$ cat src/rtl/srdl_pkg.sv
// Shared types and constants for the SystemRDL software access engine.
// The index-width helper keeps a one-register block at a 1-bit index.
package srdl_pkg;

    typedef enum logic [1:0] {
        IDLE   = 2'd0,
        ACCESS = 2'd1,
        RESP   = 2'd2
    } srdl_acc_state_e;

    localparam logic SRDL_RESP_OK  = 1'b0;
    localparam logic SRDL_RESP_ERR = 1'b1;

    function automatic int srdl_idx_w(input int nregs);
        return (nregs > 1) ? $clog2(nregs) : 1;
    endfunction

endpackage

$ cat src/rtl/srdl_addr_decode.sv
// Combinational byte-address to register-index decoder.
// Arithmetic is one bit wider than the address so that addresses below BASE borrow into the MSB and miss.
module srdl_addr_decode
    import srdl_pkg::*;
#(
    parameter int AW          = 16,
    parameter int NREGS       = 8,
    parameter int BASE        = 0,
    parameter int STRIDE_LOG2 = 2
) (
    input  logic [AW-1:0]                addr,
    output logic                         hit,
    output logic [srdl_idx_w(NREGS)-1:0] idx
);

    localparam int          IW       = srdl_idx_w(NREGS);
    localparam int          AWX      = AW + 1;
    localparam logic [AW:0] BASE_X   = AWX'(BASE);
    localparam logic [AW:0] LOW_MASK = AWX'((1 << STRIDE_LOG2) - 1);
    localparam logic [AW:0] NREGS_X  = AWX'(NREGS);

    logic [AW:0] off;
    logic [AW:0] slot;

    assign off  = {1'b0, addr} - BASE_X;
    assign slot = off >> STRIDE_LOG2;
    assign hit  = !off[AW] && ((off & LOW_MASK) == '0) && (slot < NREGS_X);
    assign idx  = slot[IW-1:0];

endmodule

$ cat src/rtl/srdl_reg_access.sv
// Single-beat register access engine: IDLE accepts, ACCESS fires one strobe cycle
// and captures the pre-access value, RESP holds the response until consumed.
module srdl_reg_access
    import srdl_pkg::*;
#(
    parameter int DW          = 32,
    parameter int AW          = 16,
    parameter int NREGS       = 8,
    parameter int BASE        = 0,
    parameter int STRIDE_LOG2 = 2,
    parameter int ERR_ON_MISS = 1
) (
    input  logic                clk,
    input  logic                rst,
    // Both channels: a transfer happens on a rising edge where valid && ready are
    // both high; valid never depends combinationally on ready.
    input  logic                req_valid,
    output logic                req_ready,
    input  logic                req_write,
    input  logic [AW-1:0]       req_addr,
    input  logic [DW-1:0]       req_wdata,
    output logic                resp_valid,
    input  logic                resp_ready,
    output logic [DW-1:0]       resp_rdata,
    output logic                resp_err,
    output logic [NREGS-1:0]    reg_acc,
    output logic [NREGS-1:0]    reg_rd,
    output logic [NREGS-1:0]    reg_wr,
    output logic [DW-1:0]       reg_wdata,
    input  logic [NREGS*DW-1:0] reg_rdata,
    output srdl_acc_state_e     dbg_state
);

    localparam int IW = srdl_idx_w(NREGS);

    srdl_acc_state_e state;
    logic            wr_q;
    logic [AW-1:0]   addr_q;
    logic            hit;
    logic [IW-1:0]   idx;
    logic [NREGS-1:0] sel;
    logic [DW-1:0]   rd_sel;

    srdl_addr_decode #(
        .AW          (AW),
        .NREGS       (NREGS),
        .BASE        (BASE),
        .STRIDE_LOG2 (STRIDE_LOG2)
    ) u_decode (
        .addr (addr_q),
        .hit  (hit),
        .idx  (idx)
    );

    always_comb begin
        sel    = '0;
        rd_sel = '0;
        for (int i = 0; i < NREGS; i++) begin
            if (idx == IW'(i)) begin
                sel[i] = hit;
                rd_sel = reg_rdata[i*DW +: DW];
            end
        end
    end

    // Strobes are decoded from state so they last exactly the one ACCESS cycle.
    assign req_ready = (state == IDLE) && !rst;
    assign reg_acc   = ((state == ACCESS) && !rst) ? sel : '0;
    assign reg_rd    = wr_q ? '0 : reg_acc;
    assign reg_wr    = wr_q ? reg_acc : '0;
    assign dbg_state = state;

    always_ff @(posedge clk) begin
        if (rst) begin
            state      <= IDLE;
            wr_q       <= 1'b0;
            addr_q     <= '0;
            reg_wdata  <= '0;
            resp_valid <= 1'b0;
            resp_rdata <= '0;
            resp_err   <= SRDL_RESP_OK;
        end else begin
            case (state)
                IDLE: begin
                    if (req_valid) begin
                        wr_q      <= req_write;
                        addr_q    <= req_addr;
                        reg_wdata <= req_wdata;
                        state     <= ACCESS;
                    end
                end
                ACCESS: begin
                    resp_valid <= 1'b1;
                    resp_rdata <= (hit && !wr_q) ? rd_sel : '0;
                    if (hit) begin
                        resp_err <= SRDL_RESP_OK;
                    end else begin
                        resp_err <= (ERR_ON_MISS != 0) ? SRDL_RESP_ERR : SRDL_RESP_OK;
                    end
                    state <= RESP;
                end
                RESP: begin
                    if (resp_ready) begin
                        resp_valid <= 1'b0;
                        state      <= IDLE;
                    end
                end
                default: state <= IDLE;
            endcase
        end
    end

endmodule
$ cat config.mk
export PLATFORM = asap7
export DESIGN_NAME = srdl_reg_access
export DESIGN_NICKNAME = d
export VERILOG_FILES = /design/src/rtl/srdl_pkg.sv /design/src/rtl/srdl_addr_decode.sv /design/src/rtl/srdl_reg_access.sv
export SDC_FILE = /design/constraint.sdc
export NUM_CORES = 1
export LEC_CHECK = 0
export BUFFER_PORTS_ARGS = -buffer_cell BUFx4_ASAP7_75t_R
export CAP_MARGIN = 20
export CORE_MARGIN = 0.5
export CORE_UTILIZATION = 47
export CORNER = BC
export CTS_BUF_LIST = BUFx8_ASAP7_75t_R
export DETAILED_ROUTE_END_ITERATION = 10
export PLACE_DENSITY = 0.85
export SLEW_MARGIN = 20
export SYNTH_ARGS = -nofsm -noshare
export SYNTH_HDL_FRONTEND = slang
export SYNTH_SLANG_ARGS = --single-unit
export TNS_END_PERCENT = 10
$ cat constraint.sdc
# times in ps, capacitances in fF
create_clock -name clk -period 250 [get_ports clk]
set_input_delay 25 -clock clk [delete_from_list [all_inputs] [get_ports clk]]
set_output_delay 25 -clock clk [all_outputs]
set_load 2 [all_outputs]
### Word level (Yosys, flattened, before mapping)

Index checks and enable logic that the tools add are counted.

| word-level totals | value |
|---|---|
| input port bits | 309 |
| output and inout port bits | 93 |
| bits in registers | 85 |
| logic and storage cells | 58 |

| operators by class | value |
|---|---|
| reductions and logical operators | 13 |
| muxes and demuxes | 26 |
| eq/ne operators | 11 |
| $lt $le $gt $ge | 1 |

Operators by type and width:

| kind | count |
|---|---|
| $mux W32 | 9 |
| $mux W8 | 3 |
| $logic_not A17 Y1 | 1 |
| $lt A14 B4 Y1 const B | 1 |
| $eq A3 B3 Y1 const B | 4 |
| $mux W1 | 10 |
| $eq A3 B2 Y1 const B | 2 |
| $pmux W2 S3 | 1 |
| $reduce_and A2 Y1 | 3 |
| $logic_and A1 B1 Y1 | 4 |
| $mux W2 | 2 |
| $ne A2 B2 Y1 const B | 2 |
| $eq A3 B1 Y1 const B | 1 |
| $logic_not A3 Y1 | 1 |
| $eq A2 B1 Y1 const B | 1 |
| $eq A2 B2 Y1 const B | 1 |
| $logic_not A1 Y1 | 2 |
| $logic_not A2 Y1 | 1 |
| $pmux W1 S2 | 1 |
| $reduce_bool A2 Y1 | 1 |

### Depth between registers and ports, before layout

Gate-level depths: netlist of run 1.

| logic depth | value |
|---|---|
| depth in word-level cells | 10 |
| gate-level depth with buffers | 7 |
| depth with buffers taken out | 5 |

### By module

From an unflattened synthesis of run 1, not the netlist that was laid out.

| unflattened totals | value |
|---|---|
| cells, all modules | 726 |
| area, all modules | 81.342 um^2 |

By module, submodules not included:

| module | seq. area each (um^2) | cells each | instances | area an instance (um^2) |
|---|---|---|---|---|
| srdl_reg_access | 24.786 | 718 | 1 | 80.642 |
| srdl_addr_decode | 0.000 | 8 | 1 | 0.700 |

### Worst setup path before layout of run 1

No wires, ideal clock.

| timing path | value |
|---|---|
| kind | reg2out |
| from | register addr_q[10] |
| to | output port reg_acc[3] |
| path slack | 63.9 ps |
| cell stages (with the launch flop) | 6 |
| buffers on the path | 1 |
| data required time | 225.0 ps |
| arrival time | 161.1 ps |
| cell sequence | DFFHQNx1 -> AND4x1 -> AND5x1 -> AND3x2 -> BUFx3 -> AND3x1 |

| on the way | value |
|---|---|
| word-level cells in the longest chain between the ends | 4 |

RTL lines:

| item | line | source |
|---|---|---|
| start: declaration | srdl_reg_access.sv:38 | `logic [AW-1:0] addr_q;` |
| start signal: assignment | srdl_reg_access.sv:87 | `addr_q <= req_addr;` |
| $lt A14 B4 Y1 | srdl_addr_decode.sv:27 | `assign hit = !off[AW] && ((off & LOW_MASK) == '0) && (slot < NREGS_X);` |
| $logic_and A1 B1 Y1 | srdl_addr_decode.sv:27 |  |
| $mux W1 | srdl_reg_access.sv:59 | `if (idx == IW'(i)) begin` |
| $mux W8 | srdl_reg_access.sv:68 | `assign reg_acc = ((state == ACCESS) && !rst) ? sel : '0;` |
| end: declaration | srdl_reg_access.sv:26 | `output logic [NREGS-1:0] reg_acc,` |

Every way passes these cells.

### Worst setup path in the final report of run 1

| timing path | value |
|---|---|
| from | register addr_q[11] |
| to | output port reg_wr[4] |

| on the way | value |
|---|---|
| word-level cells in the longest chain between the ends | 5 |

RTL lines:

| item | line | source |
|---|---|---|
| $lt A14 B4 Y1 | srdl_addr_decode.sv:27 |  |
| $logic_and A1 B1 Y1 | srdl_addr_decode.sv:27 |  |
| $mux W1 | srdl_reg_access.sv:59 |  |
| $mux W8 | srdl_reg_access.sv:68 |  |
| $mux W8 | srdl_reg_access.sv:70 | `assign reg_wr = wr_q ? reg_acc : '0;` |
| end: declaration | srdl_reg_access.sv:28 | `output logic [NREGS-1:0] reg_wr,` |

Every way passes these cells.

==> results_dict.tcl, run 1 <==
set metrics [dict create \
    cts_max_level 3 \
    hp-start "req_wdata[20]" \
    switching_power_uw 474.2 \
    syn-cell-area_sq_um 84.37 \
    crit_type "reg -> out" \
    area_growth_pct 50.87 \
    wl_m2_um 928 \
    mostFrequentLayoutCell "BUFx4" \
    cts_max_path_buffers 2 \
    arrival_ps 220 \
    synth_flop_cell "DFFHQNx1" \
    placed_area_sq_um 123.6 \
    synthAdderAreaFrac_pct 0 \
    status "finished, final reports clean" \
    setup.worst_path.end_class "output pin" \
    synth_xor_area_share_pct 0 \
    cap_violations 0 \
    numCtsBuffers 9 \
    wl_m4_um 610 \
    synth_comb_area_leader "compound AO/OA/AOI/OAI gates" \
    place_hpwl_um 2304 \
    floorplan.initialDensity_pct 47.81 \
    synth_nets 1029 \
    combPwrFrac_pct 37.1 \
    route.m3.wl_um 1318 \
    fin_crit_sh_pct 98.08 \
    worst_slew_margin_rel_pct 71.93 \
    drtPass1Iterations 4 \
    yosys.area_share.simple_pct 26.87 \
    final_cell_mix "398 x BUFx4, 88 x OA211x2, 84 x DFFHQNx1" \
    core_area_sq_um 176.5 \
    setup_viol 0 \
    synth.avg_cell_area_sq_um 0.1172 \
    finalMaxSlewViolations 0 \
    cp_max_fo 10 \
    worst_pin_slew_ps 89.82 \
    ys_seq_area_share_pct 29.38 \
    overflow 0 \
    nets 1395 \
    finalHoldViolCount 0 \
    finalSetupTns_ps 0 \
    synth_cell_types 33 \
    vias 9153 \
    boundaryPins 402 \
    wl_per_cell_um 2.588 \
    required_ps 225 \
    grtUsageTotal_pct 17.49 \
    ir_drop_v 0.004579 \
    synth-seq-cells 85 \
    drive_above_1_share_pct 63.52 \
    dieHeight_um 14.40 \
    syn_inst 720 \
    yosys_warnings 1 \
    fillCellCount 985 \
    synth_compound_gate_area_share_pct 32.02 \
    vias_per_cell 7.698 \
    grt_pass1_wl_um 4538 \
    design_area_sq_um 127.3 \
    cellLeakagePower_nw 92.47 \
    hold_class "in -> reg" \
    seqPwrFrac_pct 36.8 \
    clock_latency_ps 43 \
    fin_crit_ps 245.2 \
    finalWorstSetupSlack_ps 4.804 \
    route.detailed.drc 0 \
    die_x_um 14.40 \
    drtIter0Drc 286 \
    cts_tree "done" \
    clkPwrFrac_pct 26.2 \
    drt-total-wl_um 3077 \
    pre_cts_ws_ps 31.63 \
    dieArea_sq_um 207.3 \
    place_congestion 0.6269 \
    synthArstFlopShare_pct 0 \
    port_buffers 401 \
    num_antenna_cells 0 \
    cp-start-kind "flop" \
    intPower_mw 1.096 \
    p_per_area_nw_per_um2 12330 \
    clock-root-buffer "BUFx8" \
    grt_pass1_vias 8538 \
    rows 49 \
    rsz0062_at_grt "no" \
    postRouteAntennaNets 0 \
    cts_sinks 85 \
    grt_max_degree 83 \
    fmax_mhz 4078 \
    rr_startpoint "addr_q[2]" \
    clk_pin_slew_ps 18 \
    crit_start "addr_q[11]" \
    fin_skew_ps 2.930 \
    p_sw_share_pct 30.20 \
]
[synthesized netlist by cell type, types with 22 or more instances]
cell | n | area share (%)
AO21x2 | 28 | 3.4
OR4x1 | 22 | 2.7
BUFx2 | 52 | 4.5
AO32x1 | 65 | 9.0
AO21x1 | 29 | 3.0
OA211x2 | 88 | 12
OR2x2 | 24 | 2.5
AND3x1 | 54 | 5.6
DFFHQNx1 | 85 | 29
INVx1 | 70 | 3.6
NAND2x1 | 50 | 5.2
AND2x2 | 74 | 7.7
[state kept, by name (all words and copies together), names as in the netlist]
register / cells
addr_q: 16
dbg_state: 2
resp_err: 1
resp_rdata: 32
wr_q: 1
resp_valid: 1
reg_wdata: 32
[path summary, 6_finish.rpt]
kind                   end  slack, ps  cells after the start
max reg2reg  resp_rdata[9]         29                      5
max              reg_wr[4]          5                      6
min reg2reg       resp_err         41                      1
min          reg_wdata[20]          5                      2
[final cells by class]
class / instances / area [sq um] / share of cell area, %
well taps: 98 / 2.858 / 2.245
repair buffers: 428 / 43.59 / 34.25
inverters: 75 / 3.383 / 2.657
clock buffers: 9 / 1.575 / 1.237
clock inverters: 7 / 1.123 / 0.8819
multi-input cells: 487 / 49.97 / 39.25
flip-flops and latches: 85 / 24.80 / 19.48
[kinds of logic (layout without fill, tap and decap cells)]
kind of cell	count (synthesis)	count (layout)
and+or+nand+nor	248	248
AOI/OAI and AO/OA	239	239
DFF	85	85
buffers and inverters	148	519
[stage by stage]
| step | power (mW) | util [%] | cells | hold WS, ps |
|---|---|---|---|---|
| 6_report | 1.570 | 72.14 | 1189 | 5.477 |
| 4_1_cts | 1.568 | 72.03 | 1188 | 4.334 |
| 3_5_place_dp | 1.166 | 70.02 | 1165 | 39.96 |
| 3_3_place_gp | 1.162 | 70.02 | 1165 | 39.35 |
| 5_1_grt | 1.604 | 72.14 | 1189 | 3.147 |
| 2_1_floorplan | 0.9381 | - | 720 | 19.73 |
[layer usage]
metal  track usage, %  part of all wire (%)  up-vias
M4              9.829                    20      237
M5              7.597                   7.1        2
M6                  0                 0.065        0
M7                  0                     0        -
M3              31.74                    43      997
M2              37.17                    30     4553
M1                  -                     -     3364
[power by group through the flow]
| stage | logic, mW | registers [mW] | clock network (mW) |
|---|---|---|---|
| floorplan | 0.347 | 0.591 | 0 |
| global placement | 0.568 | 0.595 | 0 |
| detailed placement | 0.571 | 0.595 | 0 |
| CTS | 0.579 | 0.578 | 0.411 |
| global route | 0.600 | 0.579 | 0.425 |
| finish | 0.582 | 0.577 | 0.411 |
[repair_timing]
item,4_1_cts,5_1_grt
setup buffers,5,1
setup endpoints to repair,8,10
endpoints found under the hold margin,3,0
gates resized for setup,3,3
hold buffers,2,0
pin swaps,0,3
[worst max-delay path, stage by stage, from the launching register on]
cell and delay (ps):
DFFHQNx1 41, AND4x1 23, AND5x1 33, AND3x4 25, BUFx6f 16, AND3x1 18, BUFx4 19
Power figures use the tool's default switching activity.
==> run 2: changes to the inputs <==
- CELL_PAD_IN_SITES_DETAIL_PLACEMENT: default -> 0
- CELL_PAD_IN_SITES_GLOBAL_PLACEMENT: default -> 1
- CORE_UTILIZATION: 47 -> 33
- PLACE_DENSITY: 0.85 -> default
- PLACE_DENSITY_LB_ADDON: default -> 0.1
==> run 2 against run 1 <==
  * Critical path type unchanged
  * Largest power group unchanged
  * Count of clock-buffer cells in the layout unchanged
  * Critical endpoint is now reg_rd[4]
  * Maximum frequency grew 0.40%
  * Hold slack lost 0.71 ps
==> results_dict.tcl, run 2 (same netlist as run 1, synthesis figures left out) <==
set metrics [dict create \
    status "finished, final reports clean" \
    multi_input_area_sq_um 49.97 \
    floorplan.initialDensity_pct 33.25 \
    vias 8989 \
    grt_pass1_wl_um 4681 \
    setup.worst_path.end_class "output pin" \
    core_area_sq_um 253.8 \
    post-route-util_pct 50.61 \
    dieArea_sq_um 288.7 \
    vias_per_cell 7.417 \
    arrival_ps 219 \
    wl_per_cell_um 2.749 \
    postRouteAntennaNets 0 \
    cts_tree "done" \
    crit_type "reg -> out" \
    required_ps 225 \
    rsz0062_at_grt "yes" \
    drtIter0Drc 237 \
    drive_above_1_share_pct 63.80 \
    clk_pin_slew_ps 17 \
    cap_violations 0 \
    cts_max_path_buffers 2 \
    cts_max_level 3 \
    cellLeakagePower_nw 93.02 \
    ir_drop_v 0.004026 \
    fin_crit_sh_pct 97.69 \
    top_regs "reg_wdata x32, resp_rdata x32, addr_q x16" \
    place_congestion 0.5724 \
    fin_skew_ps 2.886 \
    route.detailed.drc 0 \
    grt_max_degree 63 \
    rows 59 \
    cp_max_fo 25 \
    mostFrequentLayoutCell "BUFx4" \
    final_cell_mix "390 x BUFx4, 88 x OA211x2, 82 x DFFHQNx1" \
    route.m3.wl_um 1480 \
    regArea_sq_um 24.83 \
    worst_pin_slew_ps 147.2 \
    die_x_um 16.99 \
    boundaryPins 402 \
    clock_latency_ps 43 \
    hold_ws_ps 4.765 \
    cts_sinks 85 \
    fin_crit_ps 244.2 \
    worst_slew_margin_rel_pct 54.00 \
    numCtsBuffers 9 \
    overflow 0 \
    wl_m2_um 1145 \
    clock-root-buffer "BUFx8" \
    dieHeight_um 16.99 \
    setup_viol 0 \
    place_hpwl_um 2420 \
    port_buffers 401 \
    wl_m4_um 452 \
    num_antenna_cells 0 \
    nets 1398 \
    grt_pass1_vias 8545 \
    fillCellCount 1485 \
    fmax_mhz 4095 \
    finalHoldViolCount 0 \
    cp-start-kind "flop" \
    area_growth_pct 52.22 \
    drt-total-wl_um 3332 \
    grtUsageTotal_pct 13.38 \
    drtPass1Iterations 4 \
    p_per_area_nw_per_um2 12380 \
    finalMaxSlewViolations 0 \
    hold_class "in -> reg" \
]
==> run 2: cell types whose count changed in the layout (fill, tap and decap cells not counted), sizes merged <==
cell,before,now
CKINVDC,2,3
INV,80,79
BUF,437,439
NOR2,3,4
==> run 2: area by class of cell <==
class	instances	share of cell area (%)
Clock buffer	9	1.226
Multi-Input combinational cell	488	38.90
Inverter	75	2.634
Clock inverter	7	1.101
Timing Repair Buffer	430	34.12
Tap cell	118	2.679
Sequential cell	85	19.33
==> run 2: where the power goes <==
part,internal [mW],switching (mW)
clock,0.189,0.238
combinational,0.362,0.222
sequential,0.552,0.0273
total,1.10,0.487
==> run 2: final timing paths <==
check / start / to / slack, ps / cells after the start
hold reg to reg: resp_err / resp_err / 41 / 1
hold / removal: req_wdata[5] / reg_wdata[5] / 5 / 2
setup reg to reg: addr_q[3] / resp_rdata[8] / 29 / 5
setup / recovery: addr_q[2] / reg_rd[4] / 6 / 4
==> run 2: routing by layer <==
| metal | track usage, % | part of all wire (%) | up-vias |
|---|---|---|---|
| M7 | 0 | 0 | - |
| M6 | 0 | 0 | 0 |
| M5 | 5.859 | 7.6 | 2 |
| M4 | 5.902 | 14 | 255 |
| M3 | 25.70 | 44 | 764 |
| M2 | 28.28 | 34 | 4597 |
| M1 | - | - | 3371 |
==> run 2: through the flow <==
step | worst slack [ps] | cell area, sq um | std cells | TNS, ps | total power [mW]
after floorplan | 63.89 | 84.37 | 720 | 0 | 0.9381
after global placement | 22.43 | 124.2 | 1186 | 0 | 1.169
after detailed placement | 19.14 | 124.2 | 1186 | 0 | 1.168
after CTS | 0.5356 | 127.8 | 1208 | 0 | 1.590
after global routing | -1.898 | 128.4 | 1212 | -5.004 | 1.628
final | 5.785 | 128.4 | 1212 | 0 | 1.590
==> run 2: what timing repair did <==
item / 4_1_cts / 5_1_grt
hold buffers: 2 / 0
cloned: 0 / 1
endpoints found under the hold margin: 3 / 0
pin swaps: 1 / 2
gates resized for setup: 4 / 14
setup buffers: 4 / 3
endpoints found under the setup margin: 22 / 19
==> run 2: critical path: stages, from the launching register on <==
cell and delay (ps):
DFFHQNx2 60, AND2x4 35, AND2x4 31, AND2x2 23, BUFx4 19
==> run 3: changes to the inputs <==
- MAX_ROUTING_LAYER: default -> M5
==> run 3 against run 2 <==
  * Register-to-register slack gained 3 ps
  * Combinational power decreased by 1%
  * Hold slack improved by 0.75 ps
  * Maximum frequency down 2.2%
  * Global-route usage up 3.9 points
  * Count of clock-buffer cells in the layout stayed put
  * Total power decreased by 2.0%
  * Critical path type unchanged
  * Largest power group is now sequential cells
==> results_dict.tcl, run 3 (same netlist as run 1, synthesis figures left out) <==
set metrics [dict create \
    status "finished, final reports clean" \
    mostFrequentLayoutCell "BUFx4" \
    route.m3.wl_um 1464 \
    grt_pass1_wl_um 4667 \
    cellLeakagePower_nw 92.53 \
    crit_type "reg -> out" \
    clk_pin_slew_ps 17 \
    worst_pin_slew_ps 86.11 \
    cap_violations 0 \
    rows 59 \
    clock-root-buffer "BUFx8" \
    cp_cell_sequence "AND4x1 -> AND5x1 -> AND2x2 -> AND3x4 -> AND2x2 -> BUFx4" \
    overflow 0 \
    cts_max_level 3 \
    rsz0062_at_grt "yes" \
    postRouteAntennaNets 0 \
    fin_crit_sh_pct 99.93 \
    boundaryPins 402 \
    top_regs "reg_wdata x32, resp_rdata x32, addr_q x16" \
    setup_viol 0 \
    crit_start "addr_q[10]" \
    drt-total-wl_um 3310 \
    cts_sinks 85 \
    grt_pass1_vias 8426 \
    hp-start "req_wdata[18]" \
    cts_max_path_buffers 2 \
    finalWorstSetupSlack_ps 0.1788 \
    final_cell_mix "391 x BUFx4, 88 x OA211x2, 83 x DFFHQNx1" \
    grt_max_degree 55 \
    dieArea_sq_um 288.7 \
    cts_tree "done" \
    nets 1393 \
    vias 8946 \
    finalHoldViolCount 0 \
    intPower_mw 1.089 \
    rr_startpoint "addr_q[3]" \
    drtIter0Drc 252 \
    finalMaxSlewViolations 0 \
    hold_class "in -> reg" \
    ir_drop_v 0.003804 \
    vias_per_cell 7.418 \
    arrival_ps 225 \
    max_stage_delay_ps 44 \
    crit_top_cell "AND2x2" \
    path_buf_inv 1 \
    dieHeight_um 16.99 \
    fin_crit_ps 249.8 \
    area_growth_pct 51.37 \
    cpMaxStageDelayCell "DFFHQNx1" \
    cpLargestDelayFamily "simple AND/OR/NAND/NOR gates" \
    final_cells 1206 \
    port_buffers 401 \
    wl_m4_um 442 \
    wl_per_cell_um 2.745 \
    floorplan.initialDensity_pct 33.25 \
    die_x_um 16.99 \
    clock_latency_ps 43 \
    worst_slew_margin_rel_pct 73.09 \
    switching_power_uw 468.4 \
    p_sw_share_pct 30.08 \
    fmax_mhz 4003 \
    route.detailed.drc 0 \
    clkPwrFrac_pct 25.8 \
    setup.worst_path.end_class "output pin" \
    p_per_area_nw_per_um2 12190 \
    dp.cells 1186 \
    place_hpwl_um 2439 \
    cp_max_fo 8 \
    fillCellCount 1434 \
    fin_skew_ps 3.181 \
    seqPwrFrac_pct 37.2 \
    wl_m2_um 1142 \
    place_congestion 0.6319 \
    drive_above_1_share_pct 63.60 \
    pre_cts_ws_ps 19.83 \
    cp-start-kind "flop" \
    core_area_sq_um 253.8 \
    grtUsageTotal_pct 17.26 \
    numCtsBuffers 9 \
    num_antenna_cells 0 \
    combPwrFrac_pct 37.0 \
    power.total_mw 1.557 \
    drtPass1Iterations 4 \
    required_ps 225 \
]
run 3: cell types whose count changed in the layout (fill, tap and decap cells not counted), sizes merged:
cell / change
BUF: -4
CKINVDC: -1
NOR2: -1
run 3: metal layers:
layer / share of wire, % / track usage, % / up-vias
M1: - / - / 3359
M2: 35 / 28.09 / 4546
M3: 44 / 25.52 / 779
M4: 13 / 5.805 / 262
M5: 7.8 / 5.873 / 0
M6: 0 / - / 0
M7: 0 / - / -
run 3: timing repair:
item                                   CTS  global route
setup endpoints to repair               19            24
hold buffers                             2             0
pin swaps                                2             0
resized for setup                        7            14
setup buffers                            0             2
gates cloned                             0             1
endpoints found under the hold margin    3             0
run 3: layout make-up:
cell class              instances  area [sq um]  share of cell area, %
clock buffers                   9         1.575                  1.233
clock inverters                 6        0.9769                 0.7648
inverters                      75         3.383                  2.648
multi-input cells             487         49.98                  39.13
flip-flops and latches         85         24.82                  19.43
well taps                     118         3.441                  2.694
repair buffers                426         43.55                  34.10
run 3: stage by stage:
| step | setup TNS (ps) | util, % | cell area [sq um] | hold slack [ps] |
|---|---|---|---|---|
| finish | 0 | 50.33 | 127.7 | 5.514 |
| global route | -68.03 | 50.33 | 127.7 | 3.088 |
| CTS | -2.891 | 50.08 | 127.1 | 3.326 |
| detailed placement | 0 | 48.93 | 124.2 | 39.96 |
| global placement | 0 | 48.93 | 124.2 | 39.61 |
| floorplan | 0 | - | 84.37 | 19.73 |
run 3: path summary, 6_finish.rpt:
path | to | slack (ps) | cells past startpoint
setup / recovery | reg_rd[5] | 0.2 | 6
hold / removal | reg_wdata[18] | 6 | 2
setup reg to reg | resp_rdata[8] | 33 | 5
hold reg to reg | resp_err | 41 | 1
run 3: power groups by stage:
stage / Combinational, mW / Sequential, mW / Clock, mW
2_1_floorplan: 0.347 / 0.591 / 0
3_3_place_gp: 0.572 / 0.597 / 0
3_5_place_dp: 0.571 / 0.596 / 0
4_1_cts: 0.574 / 0.580 / 0.406
5_1_grt: 0.597 / 0.582 / 0.420
6_report: 0.576 / 0.579 / 0.402
